This design was run with modified .lib files in place of the original ASAP7 PDK's. Gate delays, capacitances and power were changed (see the excerpt below), so these are not the results of the original ASAP7. The PDK's .lef, .gds and wire RC files are unchanged.

===== config.mk =====
export PLATFORM = asap7
export DESIGN_NAME = hex_7seg_scan
export DESIGN_NICKNAME = d
export VERILOG_FILES = /design/src/rtl/hex_7seg_scan_pkg.sv /design/src/rtl/hex_7seg.sv /design/src/rtl/hex_7seg_scan.sv
export SDC_FILE = /design/constraint.sdc
export NUM_CORES = 1
export LEC_CHECK = 0
export BUFFER_PORTS_ARGS = -buffer_cell BUFx4_ASAP7_75t_R
export CAP_MARGIN = 20
export CELL_PAD_IN_SITES_DETAIL_PLACEMENT = 0
export CELL_PAD_IN_SITES_GLOBAL_PLACEMENT = 1
export CORE_UTILIZATION = 45
export CORNER = WC
export CTS_CLUSTER_SIZE = 40
export DETAILED_ROUTE_END_ITERATION = 16
export GPL_ROUTABILITY_DRIVEN = 0
export PLACE_DENSITY = 0.77
export SLEW_MARGIN = 10
export SYNTH_ARGS = -nofsm -noshare
export SYNTH_HDL_FRONTEND = slang
export SYNTH_SLANG_ARGS = --single-unit
export WC_NLDM_LIB_FILES = /design/modified/asap7sc7p5t_AO_RVT_SS_nldm_211120.lib /design/modified/asap7sc7p5t_INVBUF_RVT_SS_nldm_220122.lib /design/modified/asap7sc7p5t_OA_RVT_SS_nldm_211120.lib /design/modified/asap7sc7p5t_SIMPLE_RVT_SS_nldm_211120.lib /design/modified/asap7sc7p5t_SEQ_RVT_SS_nldm_220123.lib

===== constraint.sdc =====
# times in ps, capacitances in fF
create_clock -name clk -period 610 [get_ports clk]
set_clock_uncertainty 15 [all_clocks]
set_input_delay 122 -clock clk [delete_from_list [all_inputs] [get_ports clk]]
set_output_delay 122 -clock clk [all_outputs]
set_load 0.5 [all_outputs]

===== src/rtl/hex_7seg_scan_pkg.sv =====
// hex_7seg_scan_pkg: shared types and constants for the seven-segment scan controller.
// Latency: n/a (types, constants and a combinational helper only).
// Backpressure: n/a.
package hex_7seg_scan_pkg;

  typedef enum logic [1:0] {
    IDLE  = 2'd0,
    GUARD = 2'd1,
    DRIVE = 2'd2
  } state_t;

  localparam logic [6:0] SEG_BLANK  = 7'h7F;
  localparam int         MAX_DIGITS = 8;
  localparam int         IDX_W      = 3;
  localparam int         EXT_W      = 4 * MAX_DIGITS;

  // Index of the most significant nonzero nibble; 0 when the whole value is zero,
  // so digit 0 is always considered significant.
  function automatic logic [IDX_W-1:0] top_nonzero(input logic [EXT_W-1:0] v);
    top_nonzero = '0;
    for (int k = 1; k < MAX_DIGITS; k++) begin
      if (v[4*k +: 4] != 4'h0) top_nonzero = IDX_W'(k);
    end
  endfunction

endpackage


===== src/rtl/hex_7seg.sv =====
// hex_7seg: hex nibble to active-low seven-segment pattern {g,f,e,d,c,b,a}.
// Latency: combinational.
// Backpressure: none.
module hex_7seg (
  input  logic [3:0] nibble,
  output logic [6:0] seg_n
);

  // Lookup of the glyph for each hex digit (0 = segment lit).
  always_comb begin
    seg_n = 7'h7F;
    case (nibble)
      4'h0: seg_n = 7'h40;
      4'h1: seg_n = 7'h79;
      4'h2: seg_n = 7'h24;
      4'h3: seg_n = 7'h30;
      4'h4: seg_n = 7'h19;
      4'h5: seg_n = 7'h12;
      4'h6: seg_n = 7'h02;
      4'h7: seg_n = 7'h78;
      4'h8: seg_n = 7'h00;
      4'h9: seg_n = 7'h10;
      4'hA: seg_n = 7'h08;
      4'hB: seg_n = 7'h03;
      4'hC: seg_n = 7'h46;
      4'hD: seg_n = 7'h21;
      4'hE: seg_n = 7'h06;
      4'hF: seg_n = 7'h0E;
      default: seg_n = 7'h7F;
    endcase
  end

endmodule


===== src/rtl/hex_7seg_scan.sv =====
// hex_7seg_scan: time-multiplexed scanner sharing one hex_7seg decoder across NUM_DIGITS common-anode digits.
// Latency: seg_n/an_n registered one cycle behind the scan state; a load shows within one frame + BLANK_CYCLES + 1.
// Backpressure: none; load is taken every cycle and the last value before a frame boundary wins.
// Option: define HEX_7SEG_SCAN_LZB_EN for leading-zero blanking.
module hex_7seg_scan
  import hex_7seg_scan_pkg::*;
#(
  parameter int NUM_DIGITS   = 4,
  parameter int REFRESH_DIV  = 50000,
  parameter int BLANK_CYCLES = 16
) (
  input  logic                    clk,
  input  logic                    rst,
  input  logic                    enable,
  input  logic [4*NUM_DIGITS-1:0] value,
  input  logic                    load,
  output logic                    update_pending,
  output logic                    frame_start,
  output logic [6:0]              seg_n,
  output logic [NUM_DIGITS-1:0]   an_n
);

  localparam int                   CW         = $clog2(REFRESH_DIV);
  localparam logic [CW-1:0]        GUARD_LAST = CW'(BLANK_CYCLES - 1);
  localparam logic [CW-1:0]        DRIVE_LAST = CW'(REFRESH_DIV - BLANK_CYCLES - 1);
  localparam logic [IDX_W-1:0]     IDX_LAST   = IDX_W'(NUM_DIGITS - 1);
  localparam logic [NUM_DIGITS-1:0] AN_OFF    = '1;
  localparam logic [NUM_DIGITS-1:0] AN_ONE    = NUM_DIGITS'(1);

  state_t                  state, state_nx;
  logic [CW-1:0]           cnt, cnt_nx;
  logic [IDX_W-1:0]        idx, idx_nx;
  logic                    boundary;
  logic [4*NUM_DIGITS-1:0] display, pending;
  logic [EXT_W-1:0]        disp_ext;
  logic [3:0]              nibble;
  logic [6:0]              seg_dec, seg_nx;
  logic [NUM_DIGITS-1:0]   an_nx;
  logic                    lit;

  assign disp_ext = EXT_W'(display);
  assign nibble   = disp_ext[{idx, 2'b00} +: 4];

  hex_7seg u_dec (
    .nibble (nibble),
    .seg_n  (seg_dec)
  );

`ifdef HEX_7SEG_SCAN_LZB_EN
  // Digits above the most significant nonzero nibble stay dark.
  assign lit = (idx <= top_nonzero(disp_ext));
`else
  assign lit = 1'b1;
`endif

  // The boundary decision is combinational so a load in the same cycle can bypass pending;
  // it is masked during reset so the pulse reads 0 while the FSM is held.
  assign frame_start = boundary & ~rst;

  // Scan state register: state, slot counter and digit index.
  always_ff @(posedge clk or posedge rst) begin
    if (rst) begin
      state <= IDLE;
      cnt   <= '0;
      idx   <= '0;
    end else begin
      state <= state_nx;
      cnt   <= cnt_nx;
      idx   <= idx_nx;
    end
  end

  // Next-state, boundary detection and next pin values.
  always_comb begin
    state_nx = state;
    cnt_nx   = cnt;
    idx_nx   = idx;
    boundary = 1'b0;
    seg_nx   = SEG_BLANK;
    an_nx    = AN_OFF;
    if (!enable) begin
      state_nx = IDLE;
      cnt_nx   = '0;
      idx_nx   = '0;
    end else begin
      case (state)
        IDLE: begin
          state_nx = GUARD;
          cnt_nx   = '0;
          idx_nx   = '0;
          boundary = 1'b1;
        end
        GUARD: begin
          if (cnt == GUARD_LAST) begin
            state_nx = DRIVE;
            cnt_nx   = '0;
          end else begin
            cnt_nx = cnt + CW'(1);
          end
        end
        DRIVE: begin
          if (cnt == DRIVE_LAST) begin
            state_nx = GUARD;
            cnt_nx   = '0;
            if (idx == IDX_LAST) begin
              idx_nx   = '0;
              boundary = 1'b1;
            end else begin
              idx_nx = idx + IDX_W'(1);
            end
          end else begin
            cnt_nx = cnt + CW'(1);
          end
        end
        default: begin
          state_nx = IDLE;
          cnt_nx   = '0;
          idx_nx   = '0;
        end
      endcase
    end
    if (state == DRIVE && lit) begin
      seg_nx = seg_dec;
      an_nx  = ~(AN_ONE << idx);
    end
  end

  // Pending capture and frame-boundary swap into the display register.
  always_ff @(posedge clk or posedge rst) begin
    if (rst) begin
      display        <= '0;
      pending        <= '0;
      update_pending <= 1'b0;
    end else if (boundary) begin
      if (load) begin
        display <= value;
      end else if (update_pending) begin
        display <= pending;
      end
      update_pending <= 1'b0;
    end else if (load) begin
      pending        <= value;
      update_pending <= 1'b1;
    end
  end

  // Pin registers keep segments and anodes glitch-free.
  always_ff @(posedge clk or posedge rst) begin
    if (rst) begin
      seg_n <= SEG_BLANK;
      an_n  <= AN_OFF;
    end else begin
      seg_n <= seg_nx;
      an_n  <= an_nx;
    end
  end

endmodule


===== asap7_excerpts/config.mk =====
# Some lines of asap7/config.mk
# The design's config.mk overrides what is set with ?=.
export DONT_USE_CELLS          = *x1p*_ASAP7* *xp*_ASAP7*
export DONT_USE_CELLS          += SDF* ICG*
export MIN_ROUTING_LAYER       ?= M2
export MIN_CLK_ROUTING_LAYER   ?= M4
export MAX_ROUTING_LAYER       ?= M7

===== asap7_excerpts/tech.lef =====
# Some lines of asap7/lef/asap7_tech_1x_201209.lef
LAYER M2
  TYPE ROUTING ;
  DIRECTION HORIZONTAL ;
  WIDTH 0.018 ;
  PITCH 0.045 0.036 ;
END M2
LAYER M3
  TYPE ROUTING ;
  DIRECTION VERTICAL ;
  PITCH 0.036 ;
  WIDTH 0.018 ;
END M3
LAYER M4
  TYPE ROUTING ;
  DIRECTION HORIZONTAL ;
  PITCH 0.048 ;
  WIDTH 0.024 ;
END M4
LAYER M5
  TYPE ROUTING ;
  DIRECTION VERTICAL ;
  PITCH 0.048 ;
  WIDTH 0.024 ;
END M5
LAYER M6
  TYPE ROUTING ;
  DIRECTION HORIZONTAL ;
  PITCH 0.064 ;
  WIDTH 0.032 ;
END M6
LAYER M7
  TYPE ROUTING ;
  DIRECTION VERTICAL ;
  PITCH 0.064 ;
  WIDTH 0.032 ;
  TYPE ROUTING ;
  DIRECTION VERTICAL ;
END M7
# Some lines of asap7/lef/asap7sc7p5t_28_R_1x_220121a.lef
SITE asap7sc7p5t
  CLASS CORE ;
  SIZE 0.054 BY 0.270 ;
END asap7sc7p5t

===== asap7_excerpts/setRC.tcl =====
# Some lines of asap7/setRC.tcl
# kohm/um and fF/um, for estimates until the routed wires are extracted.
set_layer_rc -layer M2 -resistance 4.62311E-02 -capacitance 1.84542E-01
set_layer_rc -layer M3 -resistance 3.63251E-02 -capacitance 1.53955E-01
set_layer_rc -layer M4 -resistance 2.03083E-02 -capacitance 1.89434E-01
set_layer_rc -layer M5 -resistance 1.93005E-02 -capacitance 1.71593E-01
set_layer_rc -layer M6 -resistance 1.18619E-02 -capacitance 1.76146E-01
set_layer_rc -layer M7 -resistance 1.25311E-02 -capacitance 1.47030E-01
set_wire_rc -signal -resistance 3.23151E-02 -capacitance 1.73323E-01
set_wire_rc -clock -resistance 5.13971E-02 -capacitance 1.44549E-01

===== asap7_excerpts/modified/cells.lib =====
/* modified .lib (not the original values) */
/* Excerpt of the modified library that the flow read. It holds, for a selection of cell families,
   the type with the most total area after synthesis of the first run. Some cells of the worst setup
   path after layout of the first run are included. Some of that path's arcs have their delay table,
   with only the index points near the path's slews and loads. Further tables are examples, with
   their first few index points only. Units and nominal conditions, the same in each file, are given
   once. Other cells, attributes and tables are omitted. */
/* /design/modified/asap7sc7p5t_AO_RVT_SS_nldm_211120.lib (modified) */
library (asap7sc7p5t_AO_RVT_SS_nldm_211120) {
  delay_model : table_lookup;
  capacitive_load_unit (1,ff);
  leakage_power_unit : "1pW";
  time_unit : "1ps";
  voltage_unit : "1V";
  nom_voltage : 0.63;
  lu_table_template (delay_template_7x7_x1) {
    variable_1 : input_net_transition;
    variable_2 : total_output_net_capacitance;
  }
  cell (AO21x1_ASAP7_75t_R) {
    area : 0.08748;
    leakage_power () {
      value : 2616.73;
    }
    pin (Y) {
      direction : output;
      function : "(A1 * A2) + (B)";
    }
    pin (A1) {
      direction : input;
      capacitance : 0.499071;
    }
    pin (A2) {
      direction : input;
      capacitance : 0.512404;
    }
    pin (B) {
      direction : input;
      capacitance : 0.513267;
    }
  }
  cell (AO31x2_ASAP7_75t_R) {
    area : 0.23328;
    pin (Y) {
      direction : output;
      function : "(A1 * A2 * A3) + (B)";
      timing () {
        related_pin : "A3";
        timing_sense : positive_unate;
        timing_type : combinational;
        cell_rise (delay_template_7x7_x1) {
          index_1 ("20, 40");
          index_2 ("1.44, 2.88");
          values ( \
            "31.9504, 37.3696", \
            "35.381, 40.8391" \
          );
        }
      }
    }
    pin (A1) {
      direction : input;
      capacitance : 0.994105;
    }
    pin (A2) {
      direction : input;
      capacitance : 0.923645;
    }
    pin (A3) {
      direction : input;
      capacitance : 0.914596;
    }
    pin (B) {
      direction : input;
      capacitance : 0.833443;
    }
  }
}
/* /design/modified/asap7sc7p5t_INVBUF_RVT_SS_nldm_220122.lib (modified) */
library (asap7sc7p5t_INVBUF_RVT_SS_nldm_211120) {
  lu_table_template (delay_template_7x7_x1) {
    variable_1 : input_net_transition;
    variable_2 : total_output_net_capacitance;
  }
  power_lut_template (power_template_7x7_x1) {
    variable_1 : input_transition_time;
    variable_2 : total_output_net_capacitance;
  }
  cell (BUFx2_ASAP7_75t_R) {
    area : 0.0729;
    leakage_power () {
      value : 3526.63;
    }
    pin (Y) {
      direction : output;
      function : "A";
      internal_power () {
        related_pin : "A";
        rise_power (power_template_7x7_x1) {
          index_1 ("5, 10");
          index_2 ("1.44, 2.88");
          values ( \
            "0.108178, 0.113105", \
            "0.106682, 0.111445" \
          );
        }
      }
    }
    pin (A) {
      direction : input;
      capacitance : 0.471045;
    }
  }
  cell (BUFx4_ASAP7_75t_R) {
    area : 0.10206;
    pin (Y) {
      direction : output;
      function : "A";
      timing () {
        related_pin : "A";
        timing_sense : positive_unate;
        timing_type : combinational;
        cell_rise (delay_template_7x7_x1) {
          index_1 ("10, 20");
          index_2 ("2.88, 5.76");
          values ( \
            "21.4983, 25.1535", \
            "23.7156, 27.3623" \
          );
        }
      }
    }
    pin (A) {
      direction : input;
      capacitance : 0.475588;
    }
  }
  cell (INVx1_ASAP7_75t_R) {
    area : 0.04374;
    leakage_power () {
      value : 848.59;
    }
    pin (Y) {
      direction : output;
      function : "!A";
      timing () {
        related_pin : "A";
        timing_sense : negative_unate;
        timing_type : combinational;
        cell_rise (delay_template_7x7_x1) {
          index_1 ("5, 10");
          index_2 ("0.72, 1.44, 2.88");
          values ( \
            "5.16674, 7.60412, 12.4169", \
            "6.08686, 8.54105, 13.3594" \
          );
        }
      }
    }
    pin (A) {
      direction : input;
      capacitance : 0.578766;
    }
  }
}
/* /design/modified/asap7sc7p5t_OA_RVT_SS_nldm_211120.lib (modified) */
library (asap7sc7p5t_OA_RVT_SS_nldm_211120) {
  lu_table_template (delay_template_7x7_x1) {
    variable_1 : input_net_transition;
    variable_2 : total_output_net_capacitance;
  }
  cell (OA211x2_ASAP7_75t_R) {
    area : 0.11664;
    leakage_power () {
      value : 2918.14;
    }
    pin (Y) {
      direction : output;
      function : "(A1 * B * C) + (A2 * B * C)";
      timing () {
        related_pin : "A1";
        timing_sense : positive_unate;
        timing_type : combinational;
        cell_rise (delay_template_7x7_x1) {
          index_1 ("5, 10");
          index_2 ("1.44, 2.88, 5.76");
          values ( \
            "20.052, 23.51, 29.2983", \
            "20.7873, 24.2368, 30.0322" \
          );
        }
      }
    }
    pin (A1) {
      direction : input;
      capacitance : 0.461568;
    }
    pin (A2) {
      direction : input;
      capacitance : 0.491031;
    }
    pin (B) {
      direction : input;
      capacitance : 0.372241;
    }
    pin (C) {
      direction : input;
      capacitance : 0.382659;
    }
  }
}
/* /design/modified/asap7sc7p5t_SIMPLE_RVT_SS_nldm_211120.lib (modified) */
library (asap7sc7p5t_SIMPLE_RVT_SS_nldm_211120) {
  lu_table_template (delay_template_7x7_x1) {
    variable_1 : input_net_transition;
    variable_2 : total_output_net_capacitance;
  }
  power_lut_template (power_template_7x7_x1) {
    variable_1 : input_transition_time;
    variable_2 : total_output_net_capacitance;
  }
  cell (AND3x1_ASAP7_75t_R) {
    area : 0.08748;
    leakage_power () {
      value : 1402.25;
    }
    pin (Y) {
      direction : output;
      function : "(A * B * C)";
      timing () {
        related_pin : "B";
        timing_sense : positive_unate;
        timing_type : combinational;
        cell_rise (delay_template_7x7_x1) {
          index_1 ("20, 40");
          index_2 ("0.72, 1.44");
          values ( \
            "23.9113, 27.6711", \
            "26.9307, 30.6701" \
          );
        }
      }
    }
    pin (A) {
      direction : input;
      capacitance : 0.444421;
    }
    pin (B) {
      direction : input;
      capacitance : 0.414018;
    }
    pin (C) {
      direction : input;
      capacitance : 0.413378;
    }
  }
  cell (MAJx2_ASAP7_75t_R) {
    area : 0.13122;
    leakage_power () {
      value : 4735.54;
    }
    pin (Y) {
      direction : output;
      function : "(A * B) + (A * C) + (B * C)";
      timing () {
        related_pin : "A";
        timing_sense : positive_unate;
        timing_type : combinational;
        cell_rise (delay_template_7x7_x1) {
          index_1 ("5, 10");
          index_2 ("1.44, 2.88, 5.76");
          values ( \
            "22.8312, 27.0716, 34.4148", \
            "23.9295, 28.1581, 35.5103" \
          );
        }
      }
    }
    pin (A) {
      direction : input;
      capacitance : 0.41691;
    }
    pin (B) {
      direction : input;
      capacitance : 0.784672;
    }
    pin (C) {
      direction : input;
      capacitance : 0.661966;
    }
  }
  cell (NAND2x1_ASAP7_75t_R) {
    area : 0.08748;
    leakage_power () {
      value : 1244.28;
    }
    pin (Y) {
      direction : output;
      function : "(!A) + (!B)";
      timing () {
        related_pin : "A";
        timing_sense : negative_unate;
        timing_type : combinational;
        cell_rise (delay_template_7x7_x1) {
          index_1 ("5, 10");
          index_2 ("0.72, 1.44, 2.88");
          values ( \
            "9.35964, 12.3275, 18.138", \
            "10.3877, 13.381, 19.2157" \
          );
        }
      }
      internal_power () {
        related_pin : "B";
        rise_power (power_template_7x7_x1) {
          index_1 ("5, 10, 20");
          index_2 ("0.72, 1.44, 2.88");
          values ( \
            "0.0898037, 0.0926127, 0.094656", \
            "0.0861155, 0.0896326, 0.0920686", \
            "0.0832515, 0.0851486, 0.0887" \
          );
        }
      }
    }
    pin (A) {
      direction : input;
      capacitance : 0.665927;
    }
    pin (B) {
      direction : input;
      capacitance : 0.6656;
    }
  }
  cell (NOR2x1_ASAP7_75t_R) {
    area : 0.08748;
    leakage_power () {
      value : 2231.67;
    }
    pin (Y) {
      direction : output;
      function : "(!A * !B)";
    }
    pin (A) {
      direction : input;
      capacitance : 0.723958;
    }
    pin (B) {
      direction : input;
      capacitance : 0.735854;
    }
  }
  cell (NOR3x2_ASAP7_75t_R) {
    area : 0.2916;
    pin (Y) {
      direction : output;
      function : "(!A * !B * !C)";
      timing () {
        related_pin : "C";
        timing_sense : negative_unate;
        timing_type : combinational;
        cell_rise (delay_template_7x7_x1) {
          index_1 ("40, 80, 160");
          index_2 ("1.44, 2.88");
          values ( \
            "23.143, 27.8067", \
            "26.7337, 32.2073", \
            "29.8609, 36.6784" \
          );
        }
      }
    }
    pin (A) {
      direction : input;
      capacitance : 1.92765;
    }
    pin (B) {
      direction : input;
      capacitance : 1.87633;
    }
    pin (C) {
      direction : input;
      capacitance : 1.72496;
    }
  }
  cell (OR2x2_ASAP7_75t_R) {
    area : 0.08748;
    leakage_power () {
      value : 1968.6;
    }
    pin (Y) {
      direction : output;
      function : "(A) + (B)";
    }
    pin (A) {
      direction : input;
      capacitance : 0.345315;
    }
    pin (B) {
      direction : input;
      capacitance : 0.355379;
    }
  }
  cell (OR5x1_ASAP7_75t_R) {
    area : 0.11664;
    pin (Y) {
      direction : output;
      function : "(A) + (B) + (C) + (D) + (E)";
      timing () {
        related_pin : "A";
        timing_sense : positive_unate;
        timing_type : combinational;
        cell_fall (delay_template_7x7_x1) {
          index_1 ("20, 40, 80, 160");
          index_2 ("5.76, 11.52");
          values ( \
            "59.2638, 78.1447", \
            "61.7985, 80.6572", \
            "67.7954, 86.6615", \
            "76.9649, 96.1738" \
          );
        }
      }
    }
    pin (A) {
      direction : input;
      capacitance : 0.352632;
    }
    pin (B) {
      direction : input;
      capacitance : 0.317359;
    }
    pin (C) {
      direction : input;
      capacitance : 0.316232;
    }
    pin (D) {
      direction : input;
      capacitance : 0.317166;
    }
    pin (E) {
      direction : input;
      capacitance : 0.344319;
    }
  }
  cell (TIEHIx1_ASAP7_75t_R) {
    area : 0.04374;
    leakage_power () {
      value : 1.15109;
    }
    pin (H) {
      direction : output;
      function : "1";
    }
  }
  cell (XNOR2x2_ASAP7_75t_R) {
    area : 0.16038;
    leakage_power () {
      value : 6002.33;
    }
    pin (Y) {
      direction : output;
      function : "(A * B) + (!A * !B)";
      timing () {
        related_pin : "A";
        timing_sense : positive_unate;
        timing_type : combinational;
        when : "B";
        cell_rise (delay_template_7x7_x1) {
          index_1 ("5, 10, 20");
          index_2 ("1.44, 2.88");
          values ( \
            "27.7143, 32.829", \
            "28.8644, 33.9809", \
            "31.1313, 36.2384" \
          );
        }
      }
    }
    pin (A) {
      direction : input;
      capacitance : 0.640556;
    }
    pin (B) {
      direction : input;
      capacitance : 0.609742;
    }
  }
}
/* /design/modified/asap7sc7p5t_SEQ_RVT_SS_nldm_220123.lib (modified) */
library (asap7sc7p5t_SEQ_RVT_SS_nldm_220123) {
  lu_table_template (delay_template_7x7) {
    variable_1 : input_net_transition;
    variable_2 : total_output_net_capacitance;
  }
  power_lut_template (passive_power_template_7x1) {
    variable_1 : input_transition_time;
  }
  cell (DFFASRHQNx1_ASAP7_75t_R) {
    area : 0.37908;
    leakage_power () {
      value : 6447.07;
    }
    pin (QN) {
      direction : output;
      function : "IQN";
      timing () {
        related_pin : "CLK";
        timing_sense : non_unate;
        timing_type : rising_edge;
        cell_fall (delay_template_7x7) {
          index_1 ("10, 20");
          index_2 ("2.88, 5.76");
          values ( \
            "68.7375, 82.0859", \
            "71.1315, 84.4857" \
          );
        }
      }
    }
    pin (CLK) {
      direction : input;
      capacitance : 0.403603;
      internal_power () {
        when : "(!D * !RESETN * !SETN * !QN)";
        rise_power (passive_power_template_7x1) {
          index_1 ("5, 10, 20");
          values ( \
            "0.14222, 0.141166, 0.139498" \
          );
        }
      }
    }
    pin (D) {
      direction : input;
      capacitance : 0.490864;
    }
    pin (RESETN) {
      direction : input;
      capacitance : 0.654743;
    }
    pin (SETN) {
      direction : input;
      capacitance : 0.954561;
    }
    ff (IQN,IQNN) {
      clear : "!SETN";
      clocked_on : "CLK";
      next_state : "!D";
      preset : "!RESETN";
    }
  }
}

The following results are with the modified .lib, not the original.
The excerpt's cells in the synthesized netlist of the first run
- cells by type (cell ; count ; area (um^2)):
    DFFASRHQNx1 ; 65 ; 24.640
    NAND2x1 ; 59 ; 5.161
    BUFx2 ; 46 ; 3.353
    OA211x2 ; 28 ; 3.266
    OR2x2 ; 25 ; 2.187
    NOR2x1 ; 23 ; 2.012
    AND3x1 ; 18 ; 1.575
    INVx1 ; 28 ; 1.225
    AO21x1 ; 8 ; 0.700
    XNOR2x2 ; 2 ; 0.321
    NOR3x2 ; 1 ; 0.292
    AO31x2 ; 1 ; 0.233
    OR5x1 ; 2 ; 0.233
    MAJx2 ; 1 ; 0.131
    TIEHIx1 ; 1 ; 0.044
    types not in the excerpt (14) ; 87 ; 9.025
    all cells ; 395 ; 54.398

Cell delays on the worst setup path of the routed design of the first run
Loads are pin plus wire capacitance. Wire resistance can move a delay away from a plain table lookup.
- path type: register to output
- clock arrival at the launching flip-flop: 50.4 ps
- arcs (cell ; arc ; edges ; wire delay to the input (ps) ; input slew (ps) ; output load (fF) ; cell delay (ps)):
    DFFASRHQNx1 ; CLK -> QN ; rise -> fall ; 0.0 ; 17.9 ; 4.33 ; 77.2
    OR5x1 ; A -> Y ; fall -> fall ; 0.4 ; 50.1 ; 7.35 ; 67.6
    NOR3x2 ; C -> Y ; fall -> rise ; 2.1 ; 59.7 ; 2.84 ; 29.8
    AO31x2 ; A3 -> Y ; rise -> rise ; 0.3 ; 37.9 ; 2.50 ; 38.9
    AND3x1 ; B -> Y ; rise -> rise ; 0.2 ; 26.7 ; 0.74 ; 25.0
    BUFx4 ; A -> Y ; rise -> rise ; 0.1 ; 12.9 ; 0.74 ; 19.4
- arrival: 311.4 ps
- required time: 473.0 ps
- setup slack: 161.6 ps

The following results are with the modified .lib, not the original.
==> results of run 1 <==
-- state kept, by name (all words and copies together) (netlist names) --
signal / cells
state: 2
an_n: 4
seg_n: 7
idx: 3
update_pending: 1
cnt: 16
display: 16
pending: 16
-- layer usage --
| metal | global-route usage, % | part of all wire, % | up-vias |
|---|---|---|---|
| M7 | 0 | 0 | - |
| M6 | 0 | 0 | 0 |
| M5 | 2.27 | 2.5 | 0 |
| M4 | 2.13 | 8.6 | 23 |
| M3 | 11.9 | 46 | 125 |
| M2 | 14.8 | 42 | 1778 |
| M1 | - | - | 1323 |
-- cell type report --
class                           count  area share, %
Sequential cell                    65           40.6
Multi-Input combinational cell    247           40.2
Timing Repair Buffer               36           5.95
Tie cell                           65           4.68
Tap cell                           80           3.84
Clock buffer                       13           2.47
Inverter                           28           2.04
Clock inverter                      2          0.192
-- Yosys cell counts --
| library cell | instances | share of area (%) |
|---|---|---|
| OAI21x1 | 6 | 1.3 |
| NOR3x1 | 1 | 0.29 |
| OR3x1 | 14 | 2.3 |
| AO21x1 | 8 | 1.3 |
| OA211x2 | 28 | 6.0 |
| NAND3x1 | 1 | 0.29 |
| AO22x1 | 1 | 0.24 |
| AND2x2 | 14 | 2.3 |
| OR5x1 | 2 | 0.43 |
| AO21x2 | 2 | 0.38 |
| AOI21x1 | 2 | 0.43 |
| AND4x1 | 7 | 1.3 |
| INVx1 | 28 | 2.3 |
| NOR2x1 | 23 | 3.7 |
| NOR3x2 | 1 | 0.54 |
| OA21x2 | 21 | 3.9 |
| TIEHIx1 | 1 | 0.080 |
| OR2x2 | 25 | 4.0 |
| AO31x2 | 1 | 0.43 |
| XNOR2x2 | 2 | 0.59 |
| MAJx2 | 1 | 0.24 |
| NAND2x1 | 59 | 9.5 |
| DFFASRHQNx1 | 65 | 45 |
| BUFx3 | 8 | 1.3 |
| AOI211x1 | 4 | 1.3 |
| XOR2x2 | 2 | 0.59 |
| OR4x1 | 4 | 0.75 |
| BUFx2 | 46 | 6.2 |
| AND3x1 | 18 | 2.9 |
-- kinds of logic (layout without fill, tap and decap cells) --
logic type,count (synthesis),count (layout),synth area share (%)
other,1,65,0.0804
DFF,65,65,45.3
AOI/OAI and AO/OA,73,73,15.3
xor gates and xnor gates,4,4,1.18
and+or+nand+nor,169,169,28.2
adders and majority gates,1,1,0.241
buffers and inverters,82,79,9.70
-- power by group through the flow --
| stage | sequential [W] | clock, W | combinational (W) |
|---|---|---|---|
| after floorplan | 0.0000719 | 0 | 0.0000594 |
| after global placement | 0.0000730 | 0 | 0.0000593 |
| after detailed placement | 0.0000730 | 0 | 0.0000600 |
| after CTS | 0.0000723 | 0.0000609 | 0.0000602 |
| after global routing | 0.0000731 | 0.0000646 | 0.0000646 |
| final | 0.0000721 | 0.0000595 | 0.0000599 |
-- tightest hold or removal path: cells and delay by family, from the launching register on --
kind	cells	cell delay [ps]
DFF	1	54
and+or+nand+nor	1	9
AOI/OAI and AO/OA	1	12
-- through the flow --
stage	utilization, %	setup WS [ps]
final	51.3	162
after global routing	51.3	154
after CTS	51.3	163
after detailed placement	49.9	198
after global placement	49.9	203
after floorplan	-	127
-- path summary, 6_finish.rpt --
check	startpoint	end	slack, ps	depth (start not counted)
min in group asynchronous	rst	cnt[15]	118	3
hold / removal	pending[9]	pending[9]	44	2
setup reg to reg	cnt[0]	display[5]	190	6
hold reg to reg	pending[9]	pending[9]	44	2
max in group asynchronous	rst	seg_n[2]	389	3
setup / recovery	cnt[0]	frame_start	162	5
-- cells in the final DEF (no fill, tap or decap), drive strengths merged --
| master | n |
|---|---|
| DFFASRHQN | 65 |
| TIEHI | 65 |
| NAND2 | 59 |
| BUF | 49 |
| INV | 30 |
| OA211 | 28 |
| OR2 | 25 |
| NOR2 | 23 |
| OA21 | 21 |
| AND3 | 18 |
| AND2 | 14 |
| OR3 | 14 |
| AO21 | 10 |
| AND4 | 7 |
| OAI21 | 6 |
| OR4 | 4 |
| AOI211 | 4 |
| OR5 | 2 |
| AOI21 | 2 |
| XOR2 | 2 |
| XNOR2 | 2 |
| NOR3 | 2 |
| AO31 | 1 |
| NAND3 | 1 |
| MAJ | 1 |
| AO22 | 1 |
==> out/metrics.yaml, run 1 <==
finish:
  area_growth_pct: 11.6
  n_fill_cell: 654
  layout.nets: 472
  drive_gt1_share_pct: 32.7
  multiInputGateArea_sq_um: 24.4
  stdcell_area_sq_um: 60.7
  diodes: 0
  seq_area_sq_um: 24.6
  stdcell_count: 536
run:
  maxCapViolations: 0
floorplanning:
  die_width_um: 13.0
  start_util_pct: 45.9
  num_io_pins: 33
  fp-row-count: 40
  die_y_um: 13.0
  dieArea_sq_um: 169
  core_sq_um: 118
logic_synthesis:
  yosys_warnings: 1
  netlist_area_sq_um: 54.4
  synth-seq-area-share_pct: 45.3
  synth_cell_types: 29
  netlist_instances: 395
  avgSynthCellArea_sq_um: 0.138
  synth-seq-cells: 65
route:
  drc_errors: 0
  first_pass_iters: 3
  route.m4.wl_um: 70
  m2Wirelength_um: 343
  drt_iter0_drc: 90
  drt-total-wl_um: 811
  ant_nets: 0
  via_count: 3249
  wl_m3_um: 377
  drt-wirelength-per-cell_um: 1.51
  vias_per_cell: 6.06
clocking:
  clock_path_buffers: 2
  cts_tree: "done"
  cts_sinks: 65
  cts_setup_buffers: 0
  cts_hold_buffers: 0
  cts_made_buffers: 9
  cts_root_buf: "BUFx4"
  clk_pin_slew_ps: 18
  postCtsResizedCells: 0
  worstSkewPairLatency_ps: 52
  htreeDepth: 3
timing:
  slew_headroom_pct: 32.8
  slew_viol_final: 0
  hold_slack_ps: 44.0
  period_minus_slack_ps: 448
  hold_violations: 0
  setup_violations: 0
  fmax_mhz: 2230
  setup_tns_ps: 0
  min_period_over_period_pct: 73.5
  tightest_slew_ps: 215
  rsz0062_at_grt: "no"
worst_setup_path:
  cp_slowest_stage_delay_ps: 77
  critPathCaptureType: "output port"
  critical-path-slowest-cell: "DFFASRHQNx1"
  cp_top_family: "simple AND/OR/NAND/NOR gates"
  path_class: "flop to output port"
  path_cells: "OR5x1 > NOR3x2 > AO31x2 > AND3x1 > BUFx4"
  crit_path_start_kind: "flop"
  arrival_ps: 311
  crit_fanout: 10
  worst-path-buf-inv: 1
  critical_path_required_ps: 473
grt:
  grt_use_total_pct: 6.31
  grt-ovfl-total: 0
  grt_max_degree: 66
  grt_pass1_vias: 3058
  grt_first_pass_wirelength_um: 1370
worst_hold_path:
  hp-class: "flop to flop"
power_and_ir_drop:
  power_w: 0.000191
  peakVddDrop_v: 0.00144
  p_switching_w: 0.0000710
  pwr-share-seq_pct: 37.6
  p_leak_nw: 834
  p_per_area_nw_per_um2: 3150
  power.share.switching_pct: 37.1
  internal_power_w: 0.000120
  pwr-share-comb_pct: 31.3
  clkPwrFrac_pct: 31.1
placed_design:
  dpl_cell_area_sq_um: 59.1
  io_buffer_count: 32
  dpl.cell_count: 521
  hpwl_um: 582
outcome:
  status: "finished, final reports clean"
Note: power is estimated with default switching activity, not from simulation.
==> inputs of run 2 (changes only) <==
--- a/config.mk
+++ b/config.mk
@@ -9,12 +9,12 @@
 export CAP_MARGIN = 20
 export CELL_PAD_IN_SITES_DETAIL_PLACEMENT = 0
 export CELL_PAD_IN_SITES_GLOBAL_PLACEMENT = 1
-export CORE_UTILIZATION = 45
+export CORE_UTILIZATION = 44
 export CORNER = WC
 export CTS_CLUSTER_SIZE = 40
 export DETAILED_ROUTE_END_ITERATION = 16
 export GPL_ROUTABILITY_DRIVEN = 0
-export PLACE_DENSITY = 0.77
+export PLACE_DENSITY = 0.78
 export SLEW_MARGIN = 10
 export SYNTH_ARGS = -nofsm -noshare
 export SYNTH_HDL_FRONTEND = slang
==> constraint.sdc (replaced) <==
# times in ps, capacitances in fF
create_clock -name clk -period 400 [get_ports clk]
set_clock_uncertainty 15 [all_clocks]
set_input_delay 80 -clock clk [delete_from_list [all_inputs] [get_ports clk]]
set_output_delay 80 -clock clk [all_outputs]
set_load 0.5 [all_outputs]
The following results are with the modified .lib, not the original.
==> run 2 against run 1 <==
Effect of this change:
- clock power rose by 44%
- wire length increased by 0.37%
- non-clock buffer count increased by 3
- critical path type unchanged
- critical endpoint unchanged
==> out/metrics.yaml, run 2 (synthesis results as in run 1) <==
outcome:
  status: "finished, final reports clean"  # unchanged
placed_design:
  io_buffer_count: 32  # unchanged
  dpl.cell_count: 524  # was 521
  hpwl_um: 583  # was 582 um
timing:
  slew_viol_final: 0  # unchanged
  period_minus_slack_ps: 380
  setup_violations: 0  # unchanged
  slew_headroom_pct: 42.4  # was 32.8%
  fmax_mhz: 2630
  tightest_slew_ps: 184  # was 215 ps
  setup_tns_ps: 0  # unchanged
  hold_violations: 0  # unchanged
  rsz0062_at_grt: "no"  # unchanged
  min_period_over_period_pct: 95.0
worst_setup_path:
  path_class: "flop to output port"  # unchanged
  crit_path_start_kind: "flop"  # unchanged
  cp_slowest_stage_delay_ps: 74  # was 77 ps
  critPathCaptureType: "output port"  # unchanged
  worst-path-buf-inv: 1  # unchanged
  critical-path-slowest-cell: "DFFASRHQNx1"  # unchanged
  cp_top_family: "simple AND/OR/NAND/NOR gates"  # unchanged
  arrival_ps: 285  # was 311 ps
  path_cells: "OR5x1 > NOR3x2 > AO31x2 > AND3x1 > BUFx4"  # unchanged
  crit_fanout: 6  # was 10
  r2r_slack_ps: 63  # was 190 ps
  critical_path_required_ps: 305  # was 473 ps
finish:
  stdcell_count: 539  # was 536
  utilization_pct: 50.9  # was 51.3%
  layout.nets: 475  # was 472
  most-common-layout-cells: "DFFASRHQNx1 (65), TIEHIx1 (65), NAND2x1 (59), BUFx4 (41), OA211x2 (28)"  # unchanged
  diodes: 0  # unchanged
  area_growth_pct: 12.0  # was 11.6%
  reg.largest.list: "cnt (16), display (16), pending (16)"  # unchanged
  drive_gt1_share_pct: 33.1  # was 32.7%
route:
  drt-total-wl_um: 814  # was 811 um
  vias_per_cell: 6.18  # was 6.06
  via_count: 3332  # was 3249
  drt_iter0_drc: 110  # was 90
  drt-wirelength-per-cell_um: 1.51  # about the same
  drc_errors: 0  # unchanged
  ant_nets: 0  # unchanged
  first_pass_iters: 3  # unchanged
floorplanning:
  dieArea_sq_um: 172  # was 169 sq um
  die_y_um: 13.1  # was 13.0 um
  num_io_pins: 33  # unchanged
  die_width_um: 13.1  # was 13.0 um
  fp-row-count: 40  # unchanged
  core_sq_um: 120  # was 118 sq um
  start_util_pct: 45.5  # was 45.9%
grt:
  grt_use_total_pct: 6.05  # was 6.31%
  grt_max_degree: 66  # unchanged
  grt_first_pass_wirelength_um: 1410  # was 1370 um
  grt_pass1_vias: 3045  # was 3058
  grt-ovfl-total: 0  # unchanged
power_and_ir_drop:
  p_leak_nw: 842  # was 834 nW
  p_per_area_nw_per_um2: 4700  # was 3150 nW/um^2
  peakVddDrop_v: 0.00200  # was 0.00144 V
run:
  maxCapViolations: 0  # unchanged
clocking:
  cts_hold_buffers: 0  # unchanged
  clock_path_buffers: 2  # unchanged
  postCtsResizedCells: 0  # unchanged
  cts_tree: "done"  # unchanged
  worstSkewPairLatency_ps: 51  # was 52 ps
  cts_setup_buffers: 0  # unchanged
  cts_made_buffers: 9  # unchanged
  htreeDepth: 3  # unchanged
  cts_root_buf: "BUFx4"  # unchanged
  cts_sinks: 65  # unchanged
  clk_pin_slew_ps: 18  # about the same
worst_hold_path:
  hp-class: "input port to flop"  # was flop to flop
run 2: layout make-up:
cell class / instances / area, sq um
fill: 664 / 58.7
sequential: 65 / 24.6
multi-input combinational: 247 / 24.4
timing repair buffer: 39 / 3.88
tie: 65 / 2.84
tap: 80 / 2.33
clock buffer: 12 / 1.34
inverter: 28 / 1.24
clock inverter: 3 / 0.190
run 2: worst paths after layout:
kind,depth (start not counted),to,startpoint
max,5,frame_start,cnt[0]
min,2,idx[1],enable
max reg2reg,7,display[12],cnt[0]
min reg2reg,2,pending[12],pending[12]
max in group asynchronous,3,seg_n[4],rst
min in group asynchronous,3,cnt[15],rst
run 2: worst reg2reg max path, stage delays in order, from the launching register on:
cell	delay (ps)
DFFASRHQNx1	74
OR5x1	51
NOR3x2	26
AO31x2	39
AND3x1	24
BUFx3	38
OA211x2	35
OR2x2	15
run 2: per-stage QoR:
step                      hold slack, ps  power [W]  area [sq um]  setup slack, ps
after CTS                           34.1   0.000290          60.9             17.3
after global routing                32.7   0.000303          60.9             9.65
after global placement              44.1   0.000201          59.4             70.7
final                               35.9   0.000286          60.9             20.1
after floorplan                     42.8   0.000200          57.2            0.533
after detailed placement            43.9   0.000202          59.4             70.1
run 2: power by group:
| part | switching [W] | internal [W] |
|---|---|---|
| sequential | 0.0000127 | 0.0000971 |
| clock | 0.0000466 | 0.0000388 |
| combinational | 0.0000469 | 0.0000433 |
run 2: layer usage:
metal	share of wire, %	vias up	track usage [%]	wire length [um]
M1	-	1329	-	-
M2	44	1869	15.1	361
M3	45	112	10.6	369
M4	7.2	22	1.94	59
M5	2.8	0	2.45	23
M6	0	0	0	0
M7	0	-	0	0
==> inputs of run 3 (changes only) <==
--- a/config.mk
+++ b/config.mk
@@ -14,9 +14,11 @@
 export CTS_CLUSTER_SIZE = 40
 export DETAILED_ROUTE_END_ITERATION = 16
 export GPL_ROUTABILITY_DRIVEN = 0
-export PLACE_DENSITY = 0.78
+export PLACE_DENSITY = 0.77
 export SLEW_MARGIN = 10
 export SYNTH_ARGS = -nofsm -noshare
 export SYNTH_HDL_FRONTEND = slang
+export SYNTH_HIERARCHICAL = 1
+export SYNTH_MINIMUM_KEEP_SIZE = 0
 export SYNTH_SLANG_ARGS = --single-unit
 export WC_NLDM_LIB_FILES = /design/modified/asap7sc7p5t_AO_RVT_SS_nldm_211120.lib /design/modified/asap7sc7p5t_INVBUF_RVT_SS_nldm_220122.lib /design/modified/asap7sc7p5t_OA_RVT_SS_nldm_211120.lib /design/modified/asap7sc7p5t_SIMPLE_RVT_SS_nldm_211120.lib /design/modified/asap7sc7p5t_SEQ_RVT_SS_nldm_220123.lib
The following results are with the modified .lib, not the original.
==> run 3 against run 2 <==
Effect of this change:
- wire length rose by 6.8%
- fmax increased by 0.37%
- sequential cell count did not move
- critical path type unchanged
- critical endpoint unchanged
- largest power group unchanged
==> out/metrics.yaml, run 3 <==
grt:
  grt-ovfl-total: 0  # unchanged
  grt_first_pass_wirelength_um: 1480  # was 1410 um
  grt_pass1_vias: 3186  # was 3045
  grt_max_degree: 66  # unchanged
  grt_use_total_pct: 6.47  # was 6.05%
route:
  ant_nets: 0  # unchanged
  first_pass_iters: 3  # unchanged
  drt-total-wl_um: 869  # was 814 um
  via_count: 3338  # was 3332
  vias_per_cell: 6.41  # was 6.18
  drc_errors: 0  # unchanged
  drt_iter0_drc: 102  # was 110
  drt-wirelength-per-cell_um: 1.67  # was 1.51 um
worst_setup_path:
  rr_worst_depth: 5  # was 7
  r2r-end: "cnt[15]"  # was display[12]
  path_class: "flop to output port"  # unchanged
  path_cells: "INVx1 > AND3x1 > AO31x2 > AND3x1 > BUFx4"  # was OR5x1 > NOR3x2 > AO31x2 > AND3x1 > BUFx4
  worst-path-buf-inv: 2  # was 1
  crit_path_start_kind: "flop"  # unchanged
  cp_top_family: "flip-flops"  # was simple AND/OR/NAND/NOR gates
  cp_slowest_stage_delay_ps: 106  # was 74 ps
  arrival_ps: 284  # was 285 ps
  critPathCaptureType: "output port"  # unchanged
  crit_fanout: 19  # was 6
  r2r_start: "cnt[0]"  # unchanged
  critical-path-slowest-cell: "DFFASRHQNx1"  # unchanged
  cp_common_cell: "AND3x1"
  r2r_slack_ps: 68  # was 63 ps
  critical_path_required_ps: 305  # about the same
power_and_ir_drop:
  p_leak_nw: 821  # was 842 nW
  peakVddDrop_v: 0.00253  # was 0.00200 V
  p_per_area_nw_per_um2: 4920  # was 4700 nW/um^2
logic_synthesis:
  netlist_instances: 372  # was 395
  synth_cell_types: 38  # was 29
  yosys_warnings: 33  # was 1
  synth.top_cell.area_share_pct: 45.2  # was 45.3%
  netlist_area_sq_um: 54.5  # was 54.4 sq um
  synth-seq-area-share_pct: 45.2  # was 45.3%
  avgSynthCellArea_sq_um: 0.146  # was 0.138 sq um
  synth_most_common_cell: "DFFASRHQNx1"  # unchanged
  yosys-top-cells-count: "DFFASRHQNx1 (65), INVx1 (49), BUFx2 (37)"  # was DFFASRHQNx1 (65), NAND2x1 (59), BUFx2 (46)
  yosysTopAreaCell: "DFFASRHQNx1"  # unchanged
  synth-async-reset-ratio_pct: 100  # unchanged
  synth_top_cells_by_area: "DFFASRHQNx1 (45%), BUFx2 (5.0%), AND2x2 (4.8%), OAI22x1 (4.5%), AOI22x1 (4.3%)"  # was DFFASRHQNx1 (45%), NAND2x1 (9.5%), BUFx2 (6.2%), OA211x2 (6.0%), OR2x2 (4.0%)
  synth-main-ff-cell: "DFFASRHQNx1"  # unchanged
  synth-seq-cells: 65  # unchanged
timing:
  setup_tns_ps: 0  # unchanged
  min_period_over_period_pct: 94.6  # was 95.0%
  hold_violations: 0  # unchanged
  fmax_mhz: 2640  # was 2630 MHz
  tightest_slew_ps: 197  # was 184 ps
  slew_headroom_pct: 38.3  # was 42.4%
  rsz0062_at_grt: "no"  # unchanged
  period_minus_slack_ps: 379  # was 380 ps
  worst_slack_ps: 21.5  # was 20.1 ps
  hold_slack_ps: 33.7  # was 35.9 ps
  setup_violations: 0  # unchanged
  slew_viol_final: 0  # unchanged
finish:
  multiInputGateArea_sq_um: 23.1  # was 24.4 sq um
  seq_area_sq_um: 24.6  # unchanged
  reg.largest.list: "cnt (16), display (16), pending (16)"  # unchanged
  stdcell_count: 521  # was 539
  utilization_pct: 50.6  # was 50.9%
  drive_gt1_share_pct: 30.4  # was 33.1%
  diodes: 0  # unchanged
  n_fill_cell: 660  # was 664
  most-common-layout-cells: "DFFASRHQNx1 (65), TIEHIx1 (65), INVx1 (48), BUFx4 (41), AND2x2 (30)"  # was DFFASRHQNx1 (65), TIEHIx1 (65), NAND2x1 (59), BUFx4 (41), OA211x2 (28)
  area_growth_pct: 11.1  # was 12.0%
  layout.nets: 456  # was 475
worst_hold_path:
  hold_depth: 1  # was 2
  whs_endpoint: "display[11]"  # was idx[1]
  hp-class: "flop to flop"  # was input port to flop
  hold_start: "display[11]"  # was enable
floorplanning:
  die_width_um: 13.1  # about the same
  num_io_pins: 33  # unchanged
  fp-row-count: 40  # unchanged
  core_sq_um: 120  # unchanged
  die_y_um: 13.1  # about the same
  dieArea_sq_um: 172  # about the same
  start_util_pct: 45.6  # was 45.5%
clocking:
  cts_hold_buffers: 0  # unchanged
  cts_root_buf: "BUFx4"  # unchanged
  cts_made_buffers: 9  # unchanged
  clk_pin_slew_ps: 18  # about the same
  cts_setup_buffers: 0  # unchanged
  htreeDepth: 3  # unchanged
  cts_tree: "done"  # unchanged
  worstSkewPairLatency_ps: 51  # about the same
  postCtsResizedCells: 0  # unchanged
  cts_sinks: 65  # unchanged
  clock_path_buffers: 2  # unchanged
placed_design:
  io_buffer_count: 32  # unchanged
  hpwl_um: 610  # was 583 um
  place_ws_ps: 69.2  # was 70.1 ps
  dpl.cell_count: 505  # was 524
run:
  maxCapViolations: 0  # unchanged
outcome:
  status: "finished, final reports clean"  # unchanged
run 3: cell count changes after synthesis, sizes merged, moves of 6 or more:
cell	previous run	this run
NAND2	59	23
INV	28	51
OR2	25	5
AND2	14	32
NOR2	23	5
OA211	28	10
OA21	21	4
OAI22	0	17
AOI22	0	16
OA22	0	16
BUF	54	48
run 3: worst register-to-register path, delay by kind of cell (launching register included):
| kind | cells | stage delay [ps] |
|---|---|---|
| DFF | 1 | 78 |
| and+or+nand+nor | 4 | 178 |
| xor gates and xnor gates | 1 | 42 |
run 3: how the worst max path moves through the flow:
stage	start	endpoint	slack (ps)	depth (start not counted)
6_report	idx[1]	frame_start	21	5
5_1_grt	idx[1]	frame_start	9	5
4_1_cts	idx[1]	frame_start	18	5
3_5_place_dp	cnt[0]	cnt[15]	69	5
3_3_place_gp	cnt[0]	cnt[15]	74	5
2_1_floorplan	rst	frame_start	0.5	3
run 3: where the power goes:
part	internal, W	switching [W]	total (W)
clock	0.0000366	0.0000475	0.0000842
combinational	0.0000390	0.0000573	0.0000969
sequential	0.0000995	0.0000170	0.000117
total	0.000175	0.000122	0.000298
run 3: kinds of logic (layout without fill, tap and decap cells):
| kind of cell | Yosys count | in the layout | share of synthesized area [%] |
|---|---|---|---|
| other | 1 | 65 | 0.0803 |
| DFF | 65 | 65 | 45.2 |
| xor gates and xnor gates | 6 | 6 | 1.77 |
| and+or+nand+nor | 113 | 113 | 18.9 |
| AOI/OAI and AO/OA | 87 | 87 | 21.5 |
| adders and majority gates | 1 | 1 | 0.241 |
| buffers and inverters | 99 | 104 | 12.3 |
run 3: final cells by class:
type / count / share of cell area (%)
Clock inverter: 3 / 0.313
Inverter: 51 / 3.88
Timing Repair Buffer: 37 / 6.21
Multi-Input combinational cell: 207 / 38.2
Clock buffer: 13 / 2.17
Sequential cell: 65 / 40.7
Tie cell: 65 / 4.70
Tap cell: 80 / 3.85
run 3: stage by stage:
step                power (W)  instance area (sq um)
floorplan            0.000210                   57.3
global placement     0.000214                   59.0
detailed placement   0.000215                   59.0
CTS                  0.000301                   60.5
global route         0.000314                   60.5
finish               0.000298                   60.5
run 3: routing by layer:
layer / global-route usage [%] / share of wire, % / up-vias / wire, um
M1: - / - / 1305 / -
M2: 14.5 / 42 / 1882 / 363
M3: 12.4 / 48 / 126 / 420
M4: 2.28 / 6.8 / 25 / 59
M5: 2.63 / 2.9 / 0 / 25
M6: 0 / 0 / 0 / 0
M7: 0 / 0 / - / 0
